===== src/rtl/traffic_pkg.sv =====
// traffic_pkg: phase state encoding and lamp helpers shared by the traffic FSM,
// the phase scheduler and the lamp driver.
package traffic_pkg;
    localparam int NUM_DIR = 4;

    typedef enum logic [1:0] {
        ST_ALL_RED = 2'd0,
        ST_GREEN   = 2'd1,
        ST_YELLOW  = 2'd2
    } state_t;

    function automatic logic [NUM_DIR-1:0] onehot4(input logic [1:0] idx);
        return 4'b0001 << idx;
    endfunction
endpackage


===== src/rtl/rr_arbiter4.sv =====
// rr_arbiter4: combinational 4-way round-robin pick; priority starts at last+1
// and wraps, so last itself is served only when nobody else asks.
module rr_arbiter4 (
    input  logic [4:1] req,
    input  logic [1:0] last,
    output logic       valid,
    output logic [1:0] winner
);
    logic [3:0] r;
    logic [1:0] idx;

    assign r     = req;
    assign valid = |r;

    // Walk from lowest to highest priority so the nearest requester is assigned last.
    always_comb begin
        winner = last;
        idx    = '0;
        for (int k = 4; k >= 1; k--) begin
            idx = last + 2'(k);
            if (r[idx]) winner = idx;
        end
    end
endmodule


===== src/rtl/traffic_phase_scheduler.sv =====
// traffic_phase_scheduler: round-robin GREEN -> YELLOW -> ALL_RED sequencer for a 4-approach
// intersection. Define EMERGENCY_PREEMPT_EN to add the emerg[4:1] preemption input.
module traffic_phase_scheduler
    import traffic_pkg::*;
#(
    parameter int MIN_GREEN = 5,
    parameter int MAX_GREEN = 20,
    parameter int YELLOW    = 3,
    parameter int ALL_RED   = 2,
    parameter int CNT_W     = 8
) (
    input  logic       clk,
    input  logic       rst,
    input  logic [8:1] sensors,
`ifdef EMERGENCY_PREEMPT_EN
    input  logic [4:1] emerg,
`endif
    output logic [4:1] green,
    output logic [4:1] yellow,
    output logic [4:1] red,
    output logic [1:0] phase
);
    localparam logic [CNT_W-1:0] MIN_LIM = CNT_W'(MIN_GREEN - 1);
    localparam logic [CNT_W-1:0] MAX_LIM = CNT_W'(MAX_GREEN - 1);
    localparam logic [CNT_W-1:0] YEL_LIM = CNT_W'(YELLOW - 1);
    localparam logic [CNT_W-1:0] AR_LIM  = CNT_W'(ALL_RED - 1);

    state_t           state, state_n;
    logic [1:0]       last, last_n, winner, e;
    logic [CNT_W-1:0] cnt;
    logic [3:0]       req, pending, grant, own, lamp_n;
    logic             valid, others, emerg_any, preempt, hold;

    assign req    = {sensors[8] | sensors[7], sensors[6] | sensors[5],
                     sensors[4] | sensors[3], sensors[2] | sensors[1]};
    assign own    = onehot4(last);
    assign others = |(pending & ~own);
    assign phase  = last;

`ifdef EMERGENCY_PREEMPT_EN
    assign emerg_any = |emerg;
    assign e         = emerg[1] ? 2'd0 : emerg[2] ? 2'd1 : emerg[3] ? 2'd2 : 2'd3;
`else
    assign emerg_any = 1'b0;
    assign e         = 2'd0;
`endif
    assign preempt = emerg_any && (e != last);
    assign hold    = emerg_any && (e == last);

    rr_arbiter4 u_arb (
        .req    (pending | req),
        .last   (last),
        .valid  (valid),
        .winner (winner)
    );

    always_comb begin
        state_n = state;
        last_n  = last;
        grant   = '0;
        if (state == ST_ALL_RED) begin
            if (cnt >= AR_LIM && (valid || emerg_any)) begin
                state_n = ST_GREEN;
                last_n  = emerg_any ? e : winner;
                grant   = onehot4(last_n);
            end
        end else if (state == ST_GREEN) begin
            grant = own;
            if (preempt || (!hold && others && cnt >= MIN_LIM && (!req[last] || cnt == MAX_LIM)))
                state_n = ST_YELLOW;
        end else if (cnt >= YEL_LIM) begin
            state_n = ST_ALL_RED;
        end
    end

    assign lamp_n = (state_n == ST_ALL_RED) ? 4'b0000 : onehot4(last_n);

    always_ff @(posedge clk) begin
        if (rst) begin
            state   <= ST_ALL_RED;
            cnt     <= '0;
            pending <= '0;
            last    <= 2'd3;
            green   <= '0;
            yellow  <= '0;
            red     <= 4'b1111;
        end else begin
            state   <= state_n;
            last    <= last_n;
            cnt     <= (state_n != state) ? '0 : (cnt == MAX_LIM) ? cnt : cnt + CNT_W'(1);
            pending <= (pending | req) & ~grant;
            green   <= (state_n == ST_GREEN) ? lamp_n : 4'b0000;
            yellow  <= (state_n == ST_YELLOW) ? lamp_n : 4'b0000;
            red     <= ~lamp_n;
        end
    end
endmodule


===== config.mk =====
export PLATFORM = asap7
export DESIGN_NAME = traffic_phase_scheduler
export DESIGN_NICKNAME = d
export VERILOG_FILES = /design/src/rtl/traffic_pkg.sv /design/src/rtl/rr_arbiter4.sv /design/src/rtl/traffic_phase_scheduler.sv
export SDC_FILE = /design/constraint.sdc
export NUM_CORES = 1
export LEC_CHECK = 0
export ABC_AREA = 1
export BUFFER_PORTS_ARGS = -buffer_cell BUFx3_ASAP7_75t_R
export CAP_MARGIN = 20
export CORE_ASPECT_RATIO = 0.6
export CORE_MARGIN = 1.5
export CORE_UTILIZATION = 50
export CORNER = BC
export CTS_BUF_LIST = BUFx8_ASAP7_75t_R
export DETAILED_ROUTE_END_ITERATION = 6
export GPL_TIMING_DRIVEN = 0
export PLACE_DENSITY_LB_ADDON = 0.12
export SYNTH_ARGS = -nofsm -noshare
export SYNTH_HDL_FRONTEND = slang
export SYNTH_HIERARCHICAL = 1
export SYNTH_MINIMUM_KEEP_SIZE = 0
export SYNTH_SLANG_ARGS = --single-unit

===== constraint.sdc =====
# times in ps, capacitances in fF
create_clock -name clk -period 285 [get_ports clk]
set_input_delay 57 -clock clk [delete_from_list [all_inputs] [get_ports clk]]
set_output_delay 57 -clock clk [all_outputs]
set_load 1 [all_outputs]

==> run summary, run 1 <==
Routed WL per cell: 1.50 µm
register-to-register path setup slack: 20 ps
worst setup skew after layout: 3.16 ps
maximum operating frequency: 3.78 GHz
Layout area overhead: 14.6%
number of warnings issued by yosys: 33
post-layout min period: 265 ps
Static Leakage: 19.6 nW
P per Cell Area: 29300 nW/µm²
first-pass GRT wire length: 695 µm
part of the total power dissipated in sequential elements: 27.4%
flop and latch count out of synthesis: 28
number of maximum-capacitance violations: 0
cell total after placement: 266
WL M3: 187 µm
number of rows in the core area: 20
maximum clock path buffer count: 2
area after detailed placement: 29.0 µm²
share of the clock period used by the worst path after layout: 92.9%
clock tree from TritonCTS: done
worst-case hold slack: 27.5 ps
core occupancy in the finished layout: 59.5%
number of hold buffers added after cts: 0
most area-consuming cells after synthesis: DFFHQNx1_ASAP7_75t_R 32%, NAND2x1_ASAP7_75t_R 9.1%, NAND2x2_ASAP7_75t_R 7.3%
clock buffers created by TritonCTS: 3
post_cts resized: 0
Highest Signal Layer: M5
fraction of final layout cells sized beyond drive strength 1: 30.0%
WP data arrival: 293 ps
# H-tree levels: 1
Crit path required time: 313 ps
full die area: 105 µm²
number of endpoints failing setup at the final stage: 0
gp weighted congestion: 0.516
dominant cell type by area after synthesis: DFFHQNx1_ASAP7_75t_R
antenna cells: 0
mean number of vias per cell: 6.02
post-synth design cell area: 25.9 µm²
slew at the pin closest to its max-slew limit: 52.7 ps
number of distinct library cell variants in the gate-level netlist after synthesis: 32
CP Class: flip-flop to flip-flop
final net count: 241
first drt pass iteration count: 2
total wirelength of the detailed-routed design: 404 µm
maximum number of pins on one net before global-route repair: 16
number of failing hold endpoints at the final stage: 0
number of buffers inserted by post-CTS setup repair: 0
floorplan die height: 8.57 µm
Boundary Pins: 24
insertion delay of the later-clocked pin in the worst-skew pair: 37 ps
vias in the first global route: 1567
total negative slack for setup checks: 0 ps
Final Slew Violations: 0
Critical Path End Type: flip-flop
M2 WL: 175 µm
maximum net fanout on the critical path: 9
Clk Tree Root Cell: BUFx8_ASAP7_75t_R
total via count after detailed routing: 1625
x dimension of the die: 12.3 µm
path category of the worst min-delay check: input port to flip-flop
total overflow reported by the global router: 0
starting utilization of the core area: 51.9%
routed length on M4: 30 µm
commonest cells in the synthesized netlist: 30 x INVx1_ASAP7_75t_R, 28 x DFFHQNx1_ASAP7_75t_R, 27 x NAND2x1_ASAP7_75t_R
detailed placer's ending HPWL: 344 µm
final instance area: 29.7 µm²
post-detailed-route DRC marker count: 0
switch share: 45.1%
FFs w/ async S/R, synth: 0%
placeable core area: 49.9 µm²
number of cells produced by synthesis: 204
register clock-pin slew on the reported worst setup and hold paths: 17 ps
post-synth net total: 214
run status: complete, no violations
post-detailed-route count of antenna-violating nets: 0
most used flip-flop cell after synthesis: DFFHQNx1_ASAP7_75t_R
fill cell total of the finished layout: 274
final non-filler cell total: 270
worst vdd rail ir drop: 0.0106 V
Comb pwr share: 60.2%
net switching component of the power: 0.000393 W
global-route total usage across every layer: 4.94%
number of clock sinks: 28
Clk pwr share: 12.4%
syn_area_per_cell: 0.127 µm²
internal power: 0.000477 W
unrepaired setup endpoints after global routing: false
kind of launch point of the worst setup path: flip-flop
count leader, synth: INVx1_ASAP7_75t_R
Initial DRC Count: 25
tightest slew margin relative to the limit: 83.5%
# port buffers: 22
sequential element share of the synthesized area: 31.5%
area fraction of the dominant cell type after synthesis: 31.5%
## per-layer routing
metal | vias to the layer above | GRT usage, %
M5 | 0 | 1.05
M7 | - | 0
M6 | 0 | 0
M1 | 684 | -
M2 | 855 | 11.2
M4 | 16 | 2.35
M3 | 70 | 9.46
## through the flow
step                      total power, W  setup slack (ps)
after global routing            0.000901              12.0
after floorplan                 0.000698              34.0
final                           0.000870              20.3
after CTS                       0.000876              22.3
after detailed placement        0.000770              4.84
after global placement          0.000765              9.31
## logic make-up (layout without fill, tap and decap cells)
logic type             Yosys count  count (layout)  synth area share (%)
AO/OA/AOI/OAI                   35              35                  15.3
XOR/XNOR                         7               7                  4.50
buffers and inverters           42              68                  10.6
flip-flops                      28              28                  31.5
AND/OR/NAND/NOR                 92              92                  38.1
## critical path, cell delays in order (launching register included)
cell	delay [ps]
DFFHQNx1_ASAP7_75t_R	38
BUFx6f_ASAP7_75t_R	19
INVx4_ASAP7_75t_R	14
BUFx12f_ASAP7_75t_R	18
XOR2x1_ASAP7_75t_R	21
OAI21x1_ASAP7_75t_R	15
NAND2x1_ASAP7_75t_R	15
AOI21x1_ASAP7_75t_R	11
XOR2x1_ASAP7_75t_R	23
NAND2x1_ASAP7_75t_R	20
NAND2x1_ASAP7_75t_R	12
NAND2x1_ASAP7_75t_R	21
NOR2x1_ASAP7_75t_R	16
NAND2x2_ASAP7_75t_R	9
## area by class of cell
cell class              instances  area, µm²  area share [%]
flip-flops and latches         28       8.16            27.5
plain buffers                   5      0.846            2.85
repair buffers                 22       1.92            6.48
multi-input cells             134       15.0            50.5
inverters                      37       1.90            6.39
clock buffers                   4      0.700            2.36
well taps                      40       1.17            3.93
## path summary, 6_finish.rpt
path              end  cells after the start  startpoint
max reg2reg    red[2]                     13    phase[0]
max            red[2]                     13    phase[0]
min reg2reg    cnt[0]                      2      cnt[0]
min          state[1]                      2         rst
## state kept, by name (all words and copies together), names as in the netlist
name	flops
cnt	8
green	4
pending	4
phase	2
red	4
state	2
yellow	4
## cells in the final DEF, fill, tap and decap left out, types with 2 or more instances in the layout
| cell | synthesis | final |
|---|---|---|
| OR3x1_ASAP7_75t_R | 5 | 5 |
| NOR2x1_ASAP7_75t_R | 20 | 20 |
| AOI21x1_ASAP7_75t_R | 14 | 14 |
| AO21x1_ASAP7_75t_R | 4 | 4 |
| XOR2x1_ASAP7_75t_R | 2 | 2 |
| XNOR2x2_ASAP7_75t_R | 2 | 2 |
| XOR2x2_ASAP7_75t_R | 2 | 2 |
| DFFHQNx1_ASAP7_75t_R | 28 | 28 |
| BUFx6f_ASAP7_75t_R | 4 | 4 |
| BUFx8_ASAP7_75t_R | 0 | 4 |
| INVx3_ASAP7_75t_R | 3 | 3 |
| OAI21x1_ASAP7_75t_R | 13 | 13 |
| NAND2x2_ASAP7_75t_R | 13 | 13 |
| AND2x2_ASAP7_75t_R | 4 | 4 |
| OR4x1_ASAP7_75t_R | 6 | 6 |
| AND3x1_ASAP7_75t_R | 4 | 4 |
| OA211x2_ASAP7_75t_R | 3 | 3 |
| NOR2x2_ASAP7_75t_R | 3 | 3 |
| INVx1_ASAP7_75t_R | 30 | 30 |
| BUFx3_ASAP7_75t_R | 0 | 22 |
| NOR3x1_ASAP7_75t_R | 5 | 5 |
| NAND2x1_ASAP7_75t_R | 27 | 27 |
## power groups by stage
stage | sequential, W | clock (W) | combinational (W)
global route | 0.000239 | 0.000114 | 0.000548
floorplan | 0.000243 | 0 | 0.000455
finish | 0.000238 | 0.000108 | 0.000524
global placement | 0.000244 | 0 | 0.000521
CTS | 0.000239 | 0.000111 | 0.000527
detailed placement | 0.000245 | 0 | 0.000525
Power figures use the tool's default switching activity.
==> run 2, diff against run 1 <==
- BUFFER_PORTS_ARGS: -buffer_cell BUFx3_ASAP7_75t_R -> not set
- DONT_BUFFER_PORTS: not set -> 1
==> run summary, run 2 (same netlist as run 1, synthesis figures left out) <==
run status: complete, no violations
grt M4 use: 2.51%
floorplan die height: 8.57 µm
total overflow reported by the global router: 0
Reg-to-Reg End: red[1]
P per Cell Area: 30200 nW/µm²
most repeated library cell on the critical path: NAND2x1_ASAP7_75t_R
antenna cells: 0
starting utilization of the core area: 51.9%
core occupancy in the finished layout: 55.7%
total via count after detailed routing: 1554
# H-tree levels: 1
x dimension of the die: 12.3 µm
fraction of final layout cells sized beyond drive strength 1: 22.6%
top library cells by usage in the layout, fill and taps aside: 30 x INVx1_ASAP7_75t_R, 28 x DFFHQNx1_ASAP7_75t_R, 27 x NAND2x1_ASAP7_75t_R
register clock-pin slew on the reported worst setup and hold paths: 14 ps
number of maximum-capacitance violations: 0
maximum number of pins on one net before global-route repair: 16
Routed WL per cell: 1.60 µm
placeable core area: 49.9 µm²
path category of the worst min-delay check: input port to flip-flop
ordered list of cells on the worst path: BUFx6f > INVx4 > BUFx12f > INVx5 > AND2x4 > OAI21x1 > NAND2x1 > AOI21x1 > XOR2x1 > NAND2x1 > AND2x6 > NAND2x1 > NOR2x1 > NAND2x2
slew at the pin closest to its max-slew limit: 51.4 ps
beginning of the worst register-to-register path: phase[0]
register with the highest flop count: cnt
full die area: 105 µm²
Most Used Layer, Global Route: M2
M2 Usage GRT: 10.8%
worst vdd rail ir drop: 0.00945 V
post_cts resized: 0
# port buffers: 0
Crit path required time: 312 ps
total negative slack for setup checks: 0 ps
first drt pass iteration count: 4
detailed placer's ending HPWL: 327 µm
post-detailed-route DRC marker count: 0
vias in the first global route: 1478
first-pass GRT wire length: 674 µm
global-route total usage across every layer: 4.85%
mean number of vias per cell: 6.27
CP Class: flip-flop to flip-flop
number of clock sinks: 28
Register-to-Register Path Depth: 14
most common cell after layout, fill and taps aside: INVx1_ASAP7_75t_R
Critical Path End Type: flip-flop
share of the clock period used by the worst path after layout: 92.4%
number of cells traversed by the worst hold path: 2
final net count: 219
Clk Tree Root Cell: BUFx8_ASAP7_75t_R
clock buffers created by TritonCTS: 3
worst setup skew after layout: 1.93 ps
tightest slew margin relative to the limit: 84.0%
post-layout min period: 263 ps
maximum clock path buffer count: 2
Worst Hold End: state[1]
Static Leakage: 17.6 nW
number of rows in the core area: 20
Boundary Pins: 24
kind of launch point of the worst setup path: flip-flop
Min-Delay Startpoint: rst
unrepaired setup endpoints after global routing: false
post-route total power: 0.000839 W
number of failing hold endpoints at the final stage: 0
Layout area overhead: 7.21%
total wirelength of the detailed-routed design: 397 µm
clock tree from TritonCTS: done
M3 track demand over resource in global routing: 8.89%
maximum operating frequency: 3.80 GHz
WP data arrival: 291 ps
insertion delay of the later-clocked pin in the worst-skew pair: 36 ps
gp weighted congestion: 0.543
number of buffers inserted by post-CTS setup repair: 0
maximum net fanout on the critical path: 9
post-detailed-route count of antenna-violating nets: 0
number of endpoints failing setup at the final stage: 0
number of hold buffers added after cts: 0
slowest library cell on the worst path: DFFHQNx1_ASAP7_75t_R
largest stage delay on the critical path: 38 ps
number of flip-flops in the largest register: 8
Initial DRC Count: 27
register-to-register path setup slack: 22 ps
Final Slew Violations: 0
## run 2: cell types whose count changed in the layout (fill, tap and decap cells not counted), sizes merged
cell	before	now
BUF	31	9
## run 2: how the worst max path moves through the flow
stage                    start      to  slack (ps)
global route          phase[0]  red[4]           7
global placement      phase[0]  red[4]          21
detailed placement  sensors[1]  red[1]          19
CTS                   phase[0]  red[4]          23
floorplan           sensors[1]  red[1]          34
finish                phase[0]  red[1]          22
## run 2: through the flow
stage          worst slack [ps]  hold WS, ps  std cells  instance area, µm²
2_1_floorplan              34.0         49.0        204                25.9
3_3_place_gp               20.5         50.5        244                27.1
3_5_place_dp               19.2         51.6        244                27.1
4_1_cts                    22.6         29.3        248                27.8
5_1_grt                    7.47         29.9        248                27.8
6_report                   21.6         30.0        248                27.8
## run 2: metal layers
| layer | wire length [µm] | vias up |
|---|---|---|
| M1 | - | 639 |
| M2 | 160 | 807 |
| M3 | 176 | 90 |
| M4 | 44 | 18 |
| M5 | 15 | 0 |
| M6 | 0 | 0 |
| M7 | 0 | - |
## run 2: final cells by class
| cell class | instances | area, µm² |
|---|---|---|
| plain buffers | 5 | 0.846 |
| fillers | 257 | 22.1 |
| clock buffers | 4 | 0.700 |
| inverters | 37 | 1.90 |
| well taps | 40 | 1.17 |
| flip-flops and latches | 28 | 8.16 |
| multi-input cells | 134 | 15.0 |
## run 2: where the power goes
group / switching, W / total (W) / internal, W
registers: 0.0000230 / 0.000239 / 0.000216
logic: 0.000319 / 0.000491 / 0.000172
clock network: 0.0000451 / 0.000109 / 0.0000637
total: 0.000387 / 0.000839 / 0.000452
## run 2: worst max-delay path, delay by kind of cell (launching register included)
kind,cells,cell delay [ps]
buffers and inverters,4,59
xor gates and xnor gates,1,23
and+or+nand+nor,7,104
AOI/OAI and AO/OA,2,25
DFF,1,38
==> run 3, diff against run 2 <==
- ABC_AREA: 1 -> not set
- CORE_UTILIZATION: 50 -> 35
==> run summary, run 3 <==
post-synth net total: 186
most repeated library cell on the critical path: INVx1_ASAP7_75t_R
x dimension of the die: 13.1 µm
first-pass GRT wire length: 636 µm
starting utilization of the core area: 37.3%
sequential element share of the synthesized area: 38.4%
number of clock sinks: 28
# port buffers: 0
CP Class: flip-flop to flip-flop
vias in the first global route: 1327
placeable core area: 56.9 µm²
WP buf/inv: 3
number of rows in the core area: 21
Final Slew Violations: 0
share of the clock period used by the worst path after layout: 83.3%
number of maximum-capacitance violations: 0
ordered list of cells on the worst path: INVx1 > OR3x1 > OR4x1 > INVx1 > AOI211x1 > BUFx2 > NAND2x1 > OR2x2 > AND4x1
fill cell total of the finished layout: 302
Routed WL per cell: 1.83 µm
total via count after detailed routing: 1441
worst vdd rail ir drop: 0.00776 V
detailed placer's ending HPWL: 318 µm
cell type group with the largest total delay on the critical path: simple AND/OR/NAND/NOR gates
count leader, synth: INVx1_ASAP7_75t_R
kind of launch point of the worst setup path: flip-flop
slowest library cell on the worst path: DFFHQNx1_ASAP7_75t_R
path category of the worst min-delay check: input port to flip-flop
number of buffers inserted by post-CTS setup repair: 0
first drt pass iteration count: 3
Static Leakage: 14.3 nW
top library cells by usage in the layout, fill and taps aside: 31 x INVx1_ASAP7_75t_R, 28 x DFFHQNx1_ASAP7_75t_R, 16 x OR3x1_ASAP7_75t_R
full die area: 118 µm²
slew at the pin closest to its max-slew limit: 43.9 ps
post-detailed-route DRC marker count: 0
Clk Tree Root Cell: BUFx8_ASAP7_75t_R
FFs w/ async S/R, synth: 0%
post_cts resized: 0
register clock-pin slew on the reported worst setup and hold paths: 15 ps
fraction of final layout cells sized beyond drive strength 1: 23.9%
clock buffers created by TritonCTS: 3
most used flip-flop cell after synthesis: DFFHQNx1_ASAP7_75t_R
number of flip-flops in the largest register: 8
post-synth design cell area: 21.2 µm²
tightest slew margin relative to the limit: 86.3%
clock tree from TritonCTS: done
number of warnings issued by yosys: 33
maximum operating frequency: 4.21 GHz
antenna cells: 0
total area of sequential cells: 8.16 µm²
worst setup skew after layout: 2.60 ps
syn_area_per_cell: 0.121 µm²
total overflow reported by the global router: 0
number of failing hold endpoints at the final stage: 0
multi-input combinational cell area: 11.1 µm²
pre-CTS WS: 38.1 ps
number of endpoints failing setup at the final stage: 0
most area-consuming cells after synthesis: DFFHQNx1_ASAP7_75t_R 38%, OR3x1_ASAP7_75t_R 6.6%, INVx1_ASAP7_75t_R 6.4%
Crit path required time: 313 ps
# H-tree levels: 1
post-detailed-route count of antenna-violating nets: 0
dominant cell type by area after synthesis: DFFHQNx1_ASAP7_75t_R
final net count: 191
Boundary Pins: 24
global-route total usage across every layer: 4.25%
insertion delay of the later-clocked pin in the worst-skew pair: 36 ps
mean number of vias per cell: 6.49
Layout area overhead: 8.58%
total negative slack for setup checks: 0 ps
maximum net fanout on the critical path: 10
largest stage delay on the critical path: 46 ps
number of cells produced by synthesis: 176
Initial DRC Count: 52
maximum clock path buffer count: 2
commonest cells in the synthesized netlist: 31 x INVx1_ASAP7_75t_R, 28 x DFFHQNx1_ASAP7_75t_R, 16 x OR3x1_ASAP7_75t_R
post-layout min period: 237 ps
P per Cell Area: 27300 nW/µm²
most common cell after layout, fill and taps aside: INVx1_ASAP7_75t_R
maximum number of pins on one net before global-route repair: 17
number of hold buffers added after cts: 0
run status: complete, no violations
register with the highest flop count: cnt
gp weighted congestion: 0.495
number of distinct library cell variants in the gate-level netlist after synthesis: 30
Critical Path End Type: flip-flop
unrepaired setup endpoints after global routing: false
flop and latch count out of synthesis: 28
area fraction of the dominant cell type after synthesis: 38.4%
total wirelength of the detailed-routed design: 406 µm
WP data arrival: 266 ps
setup ws final: 47.7 ps
floorplan die height: 9.03 µm
-- run 3: worst register-to-register path, delay by kind of cell, from the launching register on --
| family | cells | stage delay (ps) |
|---|---|---|
| buffers and inverters | 3 | 47 |
| flip-flops | 1 | 46 |
| AO/OA/AOI/OAI | 1 | 10 |
| AND/OR/NAND/NOR | 5 | 127 |
-- run 3: path summary, 6_finish.rpt --
check / from / end / slack (ps) / depth (start not counted)
hold / removal: rst / state[1] / 14 / 1
setup / recovery: pending[3] / pending[1] / 48 / 9
setup reg to reg: pending[3] / pending[1] / 48 / 9
hold reg to reg: cnt[6] / cnt[6] / 50 / 2
-- run 3: report_power, final --
| part | switching (W) | internal [W] | total (W) |
|---|---|---|---|
| logic | 0.000174 | 0.000134 | 0.000308 |
| registers | 0.0000194 | 0.000203 | 0.000222 |
| clock network | 0.0000489 | 0.0000499 | 0.0000989 |
| total | 0.000242 | 0.000387 | 0.000629 |
-- run 3: per-layer routing --
metal / routed length (µm) / vias to the layer above / global-route usage (%)
M6: 0 / 0 / 0
M3: 146 / 91 / 6.54
M5: 5 / 0 / 0.401
M2: 202 / 747 / 11.2
M7: 0 / - / 0
M4: 51 / 5 / 2.75
M1: - / 598 / -
-- run 3: cell families (layout without fill, tap and decap cells) --
group                  count (synthesis)  count (layout)  synth area share, %
XOR/XNOR                               3               3                 2.26
flip-flops                            28              28                 38.4
AO/OA/AOI/OAI                         27              27                 14.1
AND/OR/NAND/NOR                       80              80                 36.0
buffers and inverters                 38              42                 9.20
-- run 3: final cells by class --
cell class                 count  area share, %
clock inverter                 1          0.316
clock buffer                   3           2.28
sequential                    28           35.4
buffer                         5           2.09
tap                           42           5.31
multi-input combinational    110           48.2
inverter                      33           6.38
-- run 3: stage by stage --
| stage | total power (W) | instance area (µm²) | hold WS (ps) | cells | util (%) |
|---|---|---|---|---|---|
| finish | 0.000629 | 23.1 | 14.2 | 222 | 40.5 |
| global route | 0.000652 | 23.1 | 14.1 | 222 | 40.5 |
| CTS | 0.000632 | 23.1 | 14.0 | 222 | 40.5 |
| detailed placement | 0.000537 | 22.5 | 49.0 | 218 | 39.5 |
| global placement | 0.000536 | 22.5 | 47.6 | 218 | 39.5 |
| floorplan | 0.000506 | 21.2 | 46.4 | 176 | - |
